### config.mk
export PLATFORM = ihp-sg13g2
export DESIGN_NAME = id_ex_stage
export DESIGN_NICKNAME = d
export VERILOG_FILES = /design/src/rtl/id_ex_stage.sv
export SDC_FILE = /design/constraint.sdc
export NUM_CORES = 1
export LEC_CHECK = 0
export BUFFER_PORTS_ARGS = -buffer_cell sg13g2_buf_2
export CAP_MARGIN = 20
export CORE_MARGIN = 25
export CORE_UTILIZATION = 49
export DETAILED_ROUTE_END_ITERATION = 10
export GPL_TIMING_DRIVEN = 1
export PLACE_DENSITY = 0.87
export SLEW_MARGIN = 20
export SYNTH_ARGS = -nofsm -noshare
export SYNTH_HDL_FRONTEND = slang
export SYNTH_SLANG_ARGS = --single-unit
### constraint.sdc
create_clock -name clk -period 1.7 [get_ports clk]
set_clock_uncertainty 0.15 [all_clocks]
set_input_delay 0.085 -clock clk [delete_from_list [all_inputs] [get_ports clk]]
set_output_delay 0.085 -clock clk [all_outputs]
set_load 0.02 [all_outputs]
### src/rtl/id_ex_stage.sv
// ---------------------------------------------------------------------------
// id_ex_stage : ID->EX pipeline register with valid/ready flow control,
//               flush and bubble insertion, plus a saturating stall counter.
//
// Optional feature macro: ID_EX_SKID_EN
//   undefined : in_ready = !out_valid | out_ready, so in_ready depends
//               combinationally on out_ready.
//   defined   : adds a one-entry skid buffer. in_ready = !skid_valid comes
//               straight from a register, so there is no combinational path
//               from out_ready.
//
// Ports
//   clk, reset          rising-edge clock, synchronous active-high reset
//   flush               kills the output slot and the skid entry
//   in_valid/in_ready   decode-side handshake
//   ctrl_in..imm_in     decode payload: ctrl bundle, pc, operands, indices, imm
//   out_valid/out_ready execute-side handshake
//   ctrl..imm           registered payload presented to execute
//   stall_cnt           saturating count of cycles with out_valid & !out_ready
// ---------------------------------------------------------------------------
module id_ex_stage #(
  parameter int XLEN        = 32,
  parameter int RADDR_W     = 5,
  parameter int CTRL_W      = 5,
  parameter int STALL_CNT_W = 16
) (
  input  logic                   clk,
  input  logic                   reset,
  input  logic                   flush,
  input  logic                   in_valid,
  output logic                   in_ready,
  input  logic [CTRL_W-1:0]      ctrl_in,
  input  logic [XLEN-1:0]        pc_in,
  input  logic [XLEN-1:0]        rs1_data_in,
  input  logic [XLEN-1:0]        rs2_data_in,
  input  logic [RADDR_W-1:0]     rs1_in,
  input  logic [RADDR_W-1:0]     rs2_in,
  input  logic [RADDR_W-1:0]     rd_in,
  input  logic [XLEN-1:0]        imm_in,
  output logic                   out_valid,
  input  logic                   out_ready,
  output logic [CTRL_W-1:0]      ctrl,
  output logic [XLEN-1:0]        pc,
  output logic [XLEN-1:0]        rs1_data,
  output logic [XLEN-1:0]        rs2_data,
  output logic [RADDR_W-1:0]     rs1,
  output logic [RADDR_W-1:0]     rs2,
  output logic [RADDR_W-1:0]     rd,
  output logic [XLEN-1:0]        imm,
  output logic [STALL_CNT_W-1:0] stall_cnt
);

  typedef struct packed {
    logic [CTRL_W-1:0]  ctrl;
    logic [XLEN-1:0]    pc;
    logic [XLEN-1:0]    rs1_data;
    logic [XLEN-1:0]    rs2_data;
    logic [RADDR_W-1:0] rs1;
    logic [RADDR_W-1:0] rs2;
    logic [RADDR_W-1:0] rd;
    logic [XLEN-1:0]    imm;
  } beat_t;

  beat_t                  in_beat;
  beat_t                  out_q, out_d;
  logic                   out_valid_q, out_valid_d;
  logic [STALL_CNT_W-1:0] stall_q, stall_d;
  logic                   accept, out_free;

  assign in_beat = '{ctrl: ctrl_in, pc: pc_in, rs1_data: rs1_data_in,
                     rs2_data: rs2_data_in, rs1: rs1_in, rs2: rs2_in,
                     rd: rd_in, imm: imm_in};

  // Output slot can take a new beat this cycle (empty or being consumed).
  assign out_free = !out_valid_q | out_ready;
  assign accept   = in_valid & in_ready;

`ifdef ID_EX_SKID_EN
  beat_t skid_q, skid_d;
  logic  skid_valid_q, skid_valid_d;

  assign in_ready = !skid_valid_q;

  always_comb begin
    out_d        = out_q;
    out_valid_d  = out_valid_q;
    skid_d       = skid_q;
    skid_valid_d = skid_valid_q;
    if (flush) begin
      // Any beat accepted this cycle is dropped along with the skid entry.
      out_valid_d  = 1'b0;
      out_d.ctrl   = '0;
      skid_valid_d = 1'b0;
    end else if (out_free) begin
      // in_ready is low while skid is full, so accept and a skid drain
      // never happen together: order is preserved.
      if (skid_valid_q) begin
        out_d        = skid_q;
        out_valid_d  = 1'b1;
        skid_valid_d = 1'b0;
      end else if (accept) begin
        out_d       = in_beat;
        out_valid_d = 1'b1;
      end else begin
        out_valid_d = 1'b0;
        out_d.ctrl  = '0;
      end
    end else if (accept) begin
      // Output stalled: park the beat.
      skid_d       = in_beat;
      skid_valid_d = 1'b1;
    end
  end

  always_ff @(posedge clk) begin
    if (reset) begin
      skid_q       <= '0;
      skid_valid_q <= 1'b0;
    end else begin
      skid_q       <= skid_d;
      skid_valid_q <= skid_valid_d;
    end
  end
`else
  assign in_ready = out_free;

  always_comb begin
    out_d       = out_q;
    out_valid_d = out_valid_q;
    if (flush) begin
      out_valid_d = 1'b0;
      out_d.ctrl  = '0;
    end else if (accept) begin
      out_d       = in_beat;
      out_valid_d = 1'b1;
    end else if (out_free) begin
      // Bubble: only ctrl is cleared, the rest of the payload holds.
      out_valid_d = 1'b0;
      out_d.ctrl  = '0;
    end
  end
`endif

  always_comb begin
    stall_d = stall_q;
    if (out_valid_q && !out_ready && !flush && !(&stall_q))
      stall_d = stall_q + STALL_CNT_W'(1);
  end

  always_ff @(posedge clk) begin
    if (reset) begin
      out_q       <= '0;
      out_valid_q <= 1'b0;
      stall_q     <= '0;
    end else begin
      out_q       <= out_d;
      out_valid_q <= out_valid_d;
      stall_q     <= stall_d;
    end
  end

  assign out_valid = out_valid_q;
  assign ctrl      = out_q.ctrl;
  assign pc        = out_q.pc;
  assign rs1_data  = out_q.rs1_data;
  assign rs2_data  = out_q.rs2_data;
  assign rs1       = out_q.rs1;
  assign rs2       = out_q.rs2;
  assign rd        = out_q.rd;
  assign imm       = out_q.imm;
  assign stall_cnt = stall_q;

endmodule
==> results of run 1 <==
==> sequential cells by signal, indices dropped and copies added (netlist names) <==
signal,flops
rs2,5
out_valid,1
pc,32
rs1_data,32
rs2_data,32
stall_cnt,16
rd,5
ctrl,5
imm,32
rs1,5
==> per-stage QoR <==
step	instance area [µm²]	total power (µW)	instances	hold WS (ps)
finish	21300	10700	1473	36.8
global route	21300	10900	1473	35.7
CTS	21300	10500	1473	9.15
detailed placement	17100	6180	1258	109
global placement	17100	6160	1258	105
floorplan	14100	5840	917	40.8
==> logic make-up (layout without fill, tap and decap cells) <==
group / after synthesis / count (layout) / synth area share, %
simple gates: 347 / 347 / 20.7
flops: 165 / 165 / 62.8
compound gates: 168 / 168 / 11.9
other cells: 1 / 165 / 0.0564
buf+inv: 68 / 624 / 3.96
mux: 4 / 4 / 0.564
==> report_power, final <==
group          total [µW]  switching, µW  internal [µW]
sequential           5510           64.4           5450
combinational         959            505            454
clock                4200           1400           2800
total               10700           1970           8700
==> what timing repair did <==
action,4_1_cts,5_1_grt
setup buffers,0,0
endpoints found under the hold margin,155,0
endpoints found under the setup margin,0,48
hold buffers,161,0
resized for setup,0,3
==> metal layers <==
layer	share of wire, %	vias to the layer above
Metal1	-	3884
Metal2	51	4254
Metal3	39	551
Metal4	9.5	6
Metal5	0.047	-
==> worst min-delay path by stage <==
stage,depth (start not counted),end,slack (ps)
2_1_floorplan,2,imm[0]$_SDFFE_PP0P_,40
3_3_place_gp,3,rs2[4]$_SDFFE_PP0P_,110
3_5_place_dp,3,pc[6]$_SDFFE_PP0P_,110
4_1_cts,4,stall_cnt[0]$_SDFFE_PP0P_,9
5_1_grt,4,stall_cnt[11]$_SDFFE_PP0P_,40
6_report,4,stall_cnt[11]$_SDFFE_PP0P_,40
==> layout make-up <==
class	count	area, µm²
Sequential cell	165	8080
Fill cell	773	4280
Timing Repair Buffer	560	6170
Tie cell	165	1200
Multi-Input combinational cell	519	4280
Inverter	10	56.2
Clock buffer	49	1500
Clock inverter	5	27.2
==> worst min-delay path: cells and delay by family <==
kind	cells	cell delay (ps)
AND/OR/NAND/NOR	3	320
buffers and inverters	1	90
==> synth_stat cells, drive strengths merged <==
master    n
o21ai     7
and2      1
and4      3
nor2b     3
buf      58
dfrbpq  165
tiehi     1
nor4      6
a21oi   159
or4       1
or3       1
inv      10
nor2     11
a221oi    2
nand3     7
nand2   297
mux2      4
or2       1
nand4     4
nand3b    2
nor3     10
==> out/qor.yml, run 1 <==
run_status:
  outcome: "finished, violations left"
  violated_checks: "fanout limit"
power_and_ir_drop:
  vdd.ir_drop.worst_uv: 8870
  power-per-cell-area_nw_per_um2: 500
  leakagePower_uw: 0.496
timing:
  final_critical_path_setup_slack_ps: 128
  timing_max_transition_violations_final: 0
  hold_viol_final: 0
  grt_setup_unrepaired: "false"
  relSlewSlack_pct: 85.5
  min_period_over_period_pct: 92.5
  timing.final.crit_period_ps: 1570
  setup-violations-final: 0
  fanout_violations: 1
  maxClockFrequency_mhz: 636
  worst-slew-pin-transition_ps: 364
  setup_total_negative_slack_ps: 0
floorplanning:
  fp-row-count: 42
  die_h_um: 212
  floorplan.die.width_um: 212
  ioPinCount: 319
  area_inside_the_core_boundary_um2: 25600
  tapcell.inserted: 0
  die_area_um2: 45000
  initial_utilization_pct: 50.3
placement:
  gp_congestion: 0.614
  port_bufs: 318
  dp.final_hpwl_mm: 28.6
  detailedPlace.worstSlack_ps: 92.1
setup_path:
  timing.critical_path.fanout_max: 8
  cpLargestDelayFamily: "buffers and inverters"
  worst_case_reg_to_reg_path_depth: 8
  cp.required_ps: 1780
  max_stage_delay_ps: 200
  worst-path-buf-inv: 4
  worstSetupStartpoint: "out_valid$_SDFFE_PP0P_"
  crit_cells: 8
  worstSetupEndpointType: "flip-flop"
  worstPathArrival_ps: 1650
  cpMaxStageDelayCell: "dfrbpq_1"
  critical_path.startpoint_type: "flip-flop"
  critPathCapture: "imm[18]$_SDFFE_PP0P_"
  setup.reg_to_reg.worst_slack_ps: 130
  crit_top_cell: "buf_1"
  worst-setup-path-type: "flip-flop to flip-flop"
  reg2reg_from: "out_valid$_SDFFE_PP0P_"
  timing.rr.end: "imm[18]$_SDFFE_PP0P_"
  path_cells: "nor2b_2 -> inv_2 -> nand3b_1 -> buf_8 -> buf_1 -> buf_1 -> nand2_1 -> a21oi_1"
global_routing:
  use_metal2_pct: 37.3
  globalRoute.busiestLayer: "Metal2"
  gr-total-overflow: 0
  metal4_usage_pct: 2.44
  grt.total_usage_pct: 14.0
  use_metal3_pct: 18.7
  grt_max_degree: 17
  antenna_found_initial: 1
  grt_pass1_vias: 8324
  grt_first_pass_wirelength_mm: 69.1
clock_network:
  clock_tree.buffer_depth: 3
  tritoncts.num_buffers: 49
  htree_num_levels: 5
  cts_tree: "done"
  worstSkewPairLatency_ps: 370
  clk_root_buffer_cell: "buf_8"
  cts.sink_count: 165
  clk_pin_slew_ps: 30
logic_synthesis:
  synthesized_area_per_cell_um2: 17.1
  synth_warnings: 1
  synth_top_cell_area_share_pct: 62.8
  yosysTopAreaCell: "dfrbpq_1"
  synthDistinctLibCells: 27
  part_of_the_yosys_area_used_for_sequential_elements_pct: 62.8
  synth.top_cells.by_area: "dfrbpq_1, nand2_1, a21oi_1"
  ys_ff_latch: 165
  postSynthCellCount: 753
  syn-cell-area_um2: 12900
hold_path:
  min_from: "flush"
  min_path_type: "primary input to flip-flop"
cells_and_area:
  post-route-util_pct: 83.3
  areaGrowthSynthToFinish_pct: 65.7
  fraction_of_layout_instances_using_a_drive_strength_above_1_pct: 26.3
  antenna_cells_inserted: 0
  layout.cells.most_common: "buf_2"
  commonest_cells_after_routing_fill_and_taps_aside: "buf_2, nand2_1, dfrbpq_1, tiehi, dlygate4sd3_1"
  finalNetCount: 1623
routing:
  route.detailed.drc: 0
  wl_metal4_mm: 4.66
  dr_total_vias: 8695
  vias_per_instance: 5.90
  drt_first_iter_violations: 997
  wl_metal2_mm: 25.1
  number_of_iterations_in_the_first_detailed_routing_pass: 5
  routed_wirelength_mm: 49.0
  ant_nets: 0
  routedWlPerCell_um: 33.3
  routed-wl-metal3_mm: 19.2
run:
  drv_cap: 0
(Power assumes the default switching activity.)
==> inputs of run 2 (changes only) <==
- ABC_AREA: unset -> 1
- PLACE_DENSITY: 0.87 -> 0.85
==> out/qor.yml, run 2 <==
timing:
  timing.final.crit_period_ps: 2050
  relSlewSlack_pct: 90.1
  min_period_over_period_pct: 121
  grt_setup_unrepaired: "true"
  fanout_violations: 1
  hold_viol_final: 0
  setup-violations-final: 16
  worst-slew-pin-transition_ps: 248
  timing_max_transition_violations_final: 0
  final_critical_path_setup_slack_ps: -350
  hold_ws_ps: 135
  maxClockFrequency_mhz: 488
cells_and_area:
  antenna_cells_inserted: 0
  finalNetCount: 1666
  multiInputGateArea_um2: 3630
  finalNonFillerCells: 1518
  layout.cells.most_common: "buf_2"
  regArea_um2: 8090
  areaGrowthSynthToFinish_pct: 67.5
  post-route-util_pct: 84.5
  fillers: 722
  commonest_cells_after_routing_fill_and_taps_aside: "buf_2, tiehi, dfrbpq_1, inv_1, dlygate4sd3_1"
  fraction_of_layout_instances_using_a_drive_strength_above_1_pct: 27.6
routing:
  routedWlPerCell_um: 33.4
  drt_first_iter_violations: 949
  ant_nets: 0
  number_of_iterations_in_the_first_detailed_routing_pass: 5
  route.detailed.drc: 0
  dr_total_vias: 9001
  routed_wirelength_mm: 50.6
  vias_per_instance: 5.93
logic_synthesis:
  synth_warnings: 1
  synth_ff_type: "dfrbpq_1"
  synthDistinctLibCells: 22
  synthesized_area_per_cell_um2: 16.9
  part_of_the_yosys_area_used_for_sequential_elements_pct: 62.4
  postSynthCellCount: 766
  synth_top_cells_by_count: "dfrbpq_1, inv_1, a21oi_1"
  yosysTopAreaCell: "dfrbpq_1"
  synth.top_cells.by_area: "dfrbpq_1, a21oi_1, o21ai_1"
  ys_ff_latch: 165
  synth_top_cell_area_share_pct: 62.4
  syn-cell-area_um2: 12900
  leading_cell_type_by_number_of_instances_after_synthesis: "dfrbpq_1"
clock_network:
  worstSkewPairLatency_ps: 370
  htree_num_levels: 5
  cts.sink_count: 165
  tritoncts.num_buffers: 49
  cts_tree: "done"
  clock_tree.buffer_depth: 3
  clk_pin_slew_ps: 30
  clk_root_buffer_cell: "buf_8"
setup_path:
  timing.critical_path.fanout_max: 8
  reg2reg_from: "stall_cnt[3]$_SDFFE_PP0P_"
  setup.reg_to_reg.worst_slack_ps: -350
  worstSetupEndpointType: "flip-flop"
  critical_path.startpoint_type: "flip-flop"
  worstPathArrival_ps: 2150
  timing.rr.end: "stall_cnt[4]$_SDFFE_PP0P_"
  worst-setup-path-type: "flip-flop to flip-flop"
  worst_case_reg_to_reg_path_depth: 15
  cp.required_ps: 1800
run:
  drv_cap: 0
floorplanning:
  area_inside_the_core_boundary_um2: 25700
  die_h_um: 213
  fp-row-count: 42
  initial_utilization_pct: 50.4
  floorplan.die.width_um: 213
  die_area_um2: 45200
  tapcell.inserted: 0
  ioPinCount: 319
hold_path:
  min_from: "imm[31]$_SDFFE_PP0P_"
  hold_critical_path_endpoint: "imm[31]$_SDFFE_PP0P_"
  min_path_type: "flip-flop to flip-flop"
  min_delay_path_depth: 2
global_routing:
  grt_first_pass_wirelength_mm: 70.1
  grt_max_degree: 17
  gr-total-overflow: 0
  grt_pass1_vias: 8428
  antenna_found_initial: 0
  grt.total_usage_pct: 14.1
power_and_ir_drop:
  vdd.ir_drop.worst_uv: 28200
  post-layout-total-power_uw: 11000
  power-per-cell-area_nw_per_um2: 506
  leakagePower_uw: 0.498
placement:
  port_bufs: 318
  detailedPlace.worstSlack_ps: -31.8
  dp.final_hpwl_mm: 28.5
  placedCellCount: 1298
  gp_congestion: 0.613
run_status:
  outcome: "finished, violations left"
  violated_checks: "fanout limit, setup timing"
-- run 2: area by class of cell --
| class | count | area share [%] |
|---|---|---|
| clock buffer | 51 | 7.00 |
| clock inverter | 5 | 0.125 |
| inverter | 157 | 4.01 |
| multi-input combinational | 389 | 16.7 |
| sequential | 165 | 37.3 |
| tie | 165 | 5.52 |
| timing repair buffer | 586 | 29.3 |
-- run 2: stage by stage --
stage | TNS, ps | area [µm²]
after floorplan | -2050 | 14100
after global placement | 0 | 17400
after detailed placement | -84.6 | 17400
after CTS | -2.58 | 21600
after global routing | -5240 | 21700
final | -4250 | 21700
-- run 2: routing by layer --
layer / wire length [µm] / vias up / track usage (%) / part of all wire [%]
Metal5: 45 / - / 0 / 0.089
Metal4: 5870 / 8 / 2.46 / 12
Metal3: 19300 / 722 / 18.9 / 38
Metal2: 25400 / 4323 / 37.5 / 50
Metal1: - / 3948 / - / -
-- run 2: worst max-delay path by stage --
stage / startpoint / endpoint / slack, ps / cells after the start
global route: stall_cnt[2]$_SDFFE_PP0P_ / stall_cnt[4]$_SDFFE_PP0P_ / -410 / 15
finish: stall_cnt[3]$_SDFFE_PP0P_ / stall_cnt[4]$_SDFFE_PP0P_ / -350 / 15
floorplan: stall_cnt[1]$_SDFFE_PP0P_ / stall_cnt[9]$_SDFFE_PP0P_ / -150 / 12
CTS: stall_cnt[0]$_SDFFE_PP0P_ / stall_cnt[6]$_SDFFE_PP0P_ / -3 / 12
detailed placement: stall_cnt[3]$_SDFFE_PP0P_ / stall_cnt[6]$_SDFFE_PP0P_ / -30 / 12
global placement: stall_cnt[2]$_SDFFE_PP0P_ / stall_cnt[5]$_SDFFE_PP0P_ / 30 / 12
-- run 2: logic make-up (layout without fill, tap and decap cells) --
family,Yosys count,in the layout,share of synthesized area [%]
DFF,165,165,62.4
and+or+nand+nor,77,77,5.18
xor gates and xnor gates,11,11,1.23
buffers and inverters,211,799,9.93
AOI/OAI and AO/OA,301,301,21.2
other,1,165,0.0560
-- run 2: what timing repair did --
action,4_1_cts,5_1_grt
cloned,0,0
gates resized for setup,3,16
pin swaps,6,10
hold buffers,155,0
setup endpoints to repair,14,16
setup buffers,5,7
endpoints found under the hold margin,164,0
-- run 2: critical path, cell delays in order, from the launching register on --
cell and delay [ps]:
dfrbpq_2 200, inv_2 40, nor3_2 130, nand4_1 130, buf_2 120, nor3_2 120, nand4_1 240, nor3_2 180
nand3_1 130, buf_2 110, nand2_2 60, buf_8 90, inv_8 30, buf_1 70, nor2_2 60, nor2_1 50
-- run 2: power by group --
| group | internal (µW) | total, µW | switching (µW) |
|---|---|---|---|
| Clock | 2810 | 4190 | 1370 |
| Combinational | 514 | 1160 | 646 |
| Sequential | 5530 | 5630 | 93.9 |
| Total | 8860 | 11000 | 2110 |
==> inputs of run 3 (changes only) <==
- BUFFER_PORTS_ARGS: -buffer_cell sg13g2_buf_2 -> -buffer_cell sg13g2_buf_1
==> out/qor.yml, run 3 (synthesis gave the netlist of run 2 again) <==
setup_path:
  worst-setup-path-type: "flip-flop to flip-flop"
  reg2reg_from: "stall_cnt[1]$_SDFFE_PP0P_"
  worst_case_reg_to_reg_path_depth: 13
  worstSetupEndpointType: "flip-flop"
  timing.critical_path.fanout_max: 6
  setup.reg_to_reg.worst_slack_ps: -220
  timing.rr.end: "stall_cnt[11]$_SDFFE_PP0P_"
  cp.required_ps: 1780
  critical_path.startpoint_type: "flip-flop"
  worstPathArrival_ps: 2000
global_routing:
  grt_max_degree: 17
  grt_pass1_vias: 8481
  grt_first_pass_wirelength_mm: 71.5
  gr-total-overflow: 0
  antenna_found_initial: 0
  grt.total_usage_pct: 14.4
floorplanning:
  fp-row-count: 42
  die_area_um2: 45200
  area_inside_the_core_boundary_um2: 25700
  floorplan.die.width_um: 213
  ioPinCount: 319
  die_h_um: 213
  tapcell.inserted: 0
  initial_utilization_pct: 50.4
routing:
  dr_total_vias: 8957
  drt_first_iter_violations: 957
  route.detailed.drc: 0
  vias_per_instance: 5.88
  routed-wl-metal3_mm: 19.5
  routed_wirelength_mm: 50.0
  wl_metal2_mm: 24.9
  wl_metal4_mm: 5.53
  dr.max_layer_used: "Metal5"
  number_of_iterations_in_the_first_detailed_routing_pass: 4
  ant_nets: 0
  routedWlPerCell_um: 32.9
clock_network:
  cts_tree: "done"
  clock_tree.buffer_depth: 3
  worstSkewPairLatency_ps: 370
  tritoncts.num_buffers: 49
  clk_pin_slew_ps: 30
  clk_root_buffer_cell: "buf_8"
  cts.sink_count: 165
  htree_num_levels: 5
placement:
  dp.final_hpwl_mm: 28.1
  detailedPlace.worstSlack_ps: -48.4
  placedCellCount: 1293
  gp_congestion: 0.610
  port_bufs: 318
cells_and_area:
  areaGrowthSynthToFinish_pct: 63.9
  post-route-util_pct: 82.7
  antenna_cells_inserted: 0
  layout.cells.most_common: "buf_1"
  fraction_of_layout_instances_using_a_drive_strength_above_1_pct: 7.29
  finalNetCount: 1672
  commonest_cells_after_routing_fill_and_taps_aside: "buf_1, tiehi, dfrbpq_1, inv_1, dlygate4sd3_1"
  finalNonFillerCells: 1523
  fillers: 746
timing:
  timing_max_transition_violations_final: 0
  timing.final.crit_period_ps: 1920
  worst-slew-pin-transition_ps: 226
  maxClockFrequency_mhz: 522
  grt_setup_unrepaired: "true"
  min_period_over_period_pct: 113
  final_critical_path_setup_slack_ps: -215
  fanout_violations: 1
  setup-violations-final: 14
  relSlewSlack_pct: 91.0
  hold_ws_ps: 133
  hold_viol_final: 0
run:
  drv_cap: 0
power_and_ir_drop:
  vdd.ir_drop.worst_uv: 5350
  leakagePower_uw: 0.511
  power-per-cell-area_nw_per_um2: 512
run_status:
  violated_checks: "fanout limit, setup timing"
  outcome: "finished, violations left"
hold_path:
  min_path_type: "primary input to flip-flop"
  min_delay_path_depth: 6
  hold_critical_path_endpoint: "rs1_data[7]$_SDFFE_PP0P_"
  min_from: "out_ready"
run 3: cell types whose count changed in the layout (fill, tap and decap cells not counted), sizes merged:
cell / before / now
dlygate4sd3: 155 / 158
buf: 482 / 484
run 3: repair_timing:
action / 4_1_cts / 5_1_grt
pin swaps: 3 / 10
setup endpoints to repair: 14 / 21
hold endpoints to repair: 164 / 0
hold buffers: 162 / 0
resized for setup: 1 / 26
setup buffers: 3 / 14
run 3: where the power goes:
group | switching [µW] | internal (µW) | total [µW]
clock | 1370 | 2810 | 4170
sequential | 89.9 | 5530 | 5620
combinational | 639 | 438 | 1080
total | 2100 | 8780 | 10900
run 3: metal layers:
layer	up-vias	track usage, %
Metal3	690	19.3
Metal4	7	2.37
Metal5	-	0.0695
Metal1	3956	-
Metal2	4304	38.1
run 3: how the worst max path moves through the flow:
| stage | startpoint | endpoint | slack [ps] | cells past startpoint |
|---|---|---|---|---|
| after floorplan | stall_cnt[1]$_SDFFE_PP0P_ | stall_cnt[9]$_SDFFE_PP0P_ | -150 | 12 |
| after global placement | stall_cnt[2]$_SDFFE_PP0P_ | stall_cnt[5]$_SDFFE_PP0P_ | 20 | 11 |
| after detailed placement | stall_cnt[3]$_SDFFE_PP0P_ | stall_cnt[8]$_SDFFE_PP0P_ | -50 | 11 |
| after CTS | stall_cnt[0]$_SDFFE_PP0P_ | stall_cnt[12]$_SDFFE_PP0P_ | 7 | 12 |
| after global routing | stall_cnt[0]$_SDFFE_PP0P_ | stall_cnt[13]$_SDFFE_PP0P_ | -240 | 13 |
| final | stall_cnt[1]$_SDFFE_PP0P_ | stall_cnt[11]$_SDFFE_PP0P_ | -220 | 13 |
run 3: worst max-delay path: stages, from the launching register on:
cell      delay [ps]
dfrbpq_2         180
nand2_2           60
nor3_2           120
nand4_1          180
nor3_2           170
nand4_1          140
buf_4            120
nor3_2           100
nand3_1          130
buf_4            120
nand2_2           80
buf_8            110
nand2_2           50
a21oi_1           70
run 3: area by class of cell:
cell class	count	area, µm²	area share, %
tie	165	1200	5.64
sequential	165	8090	38.1
multi-input combinational	389	3650	17.2
clock inverter	5	27.2	0.128
timing repair buffer	592	5880	27.7
clock buffer	50	1510	7.12
inverter	157	873	4.11
run 3: through the flow:
step / TNS (ps) / power [µW] / cell area (µm²)
finish: -2720 / 10900 / 21200
global placement: 0 / 6360 / 16800
detailed placement: -488 / 6390 / 16800
floorplan: -2050 / 6040 / 14100
CTS: 0 / 10700 / 21100
global route: -3200 / 11200 / 21200
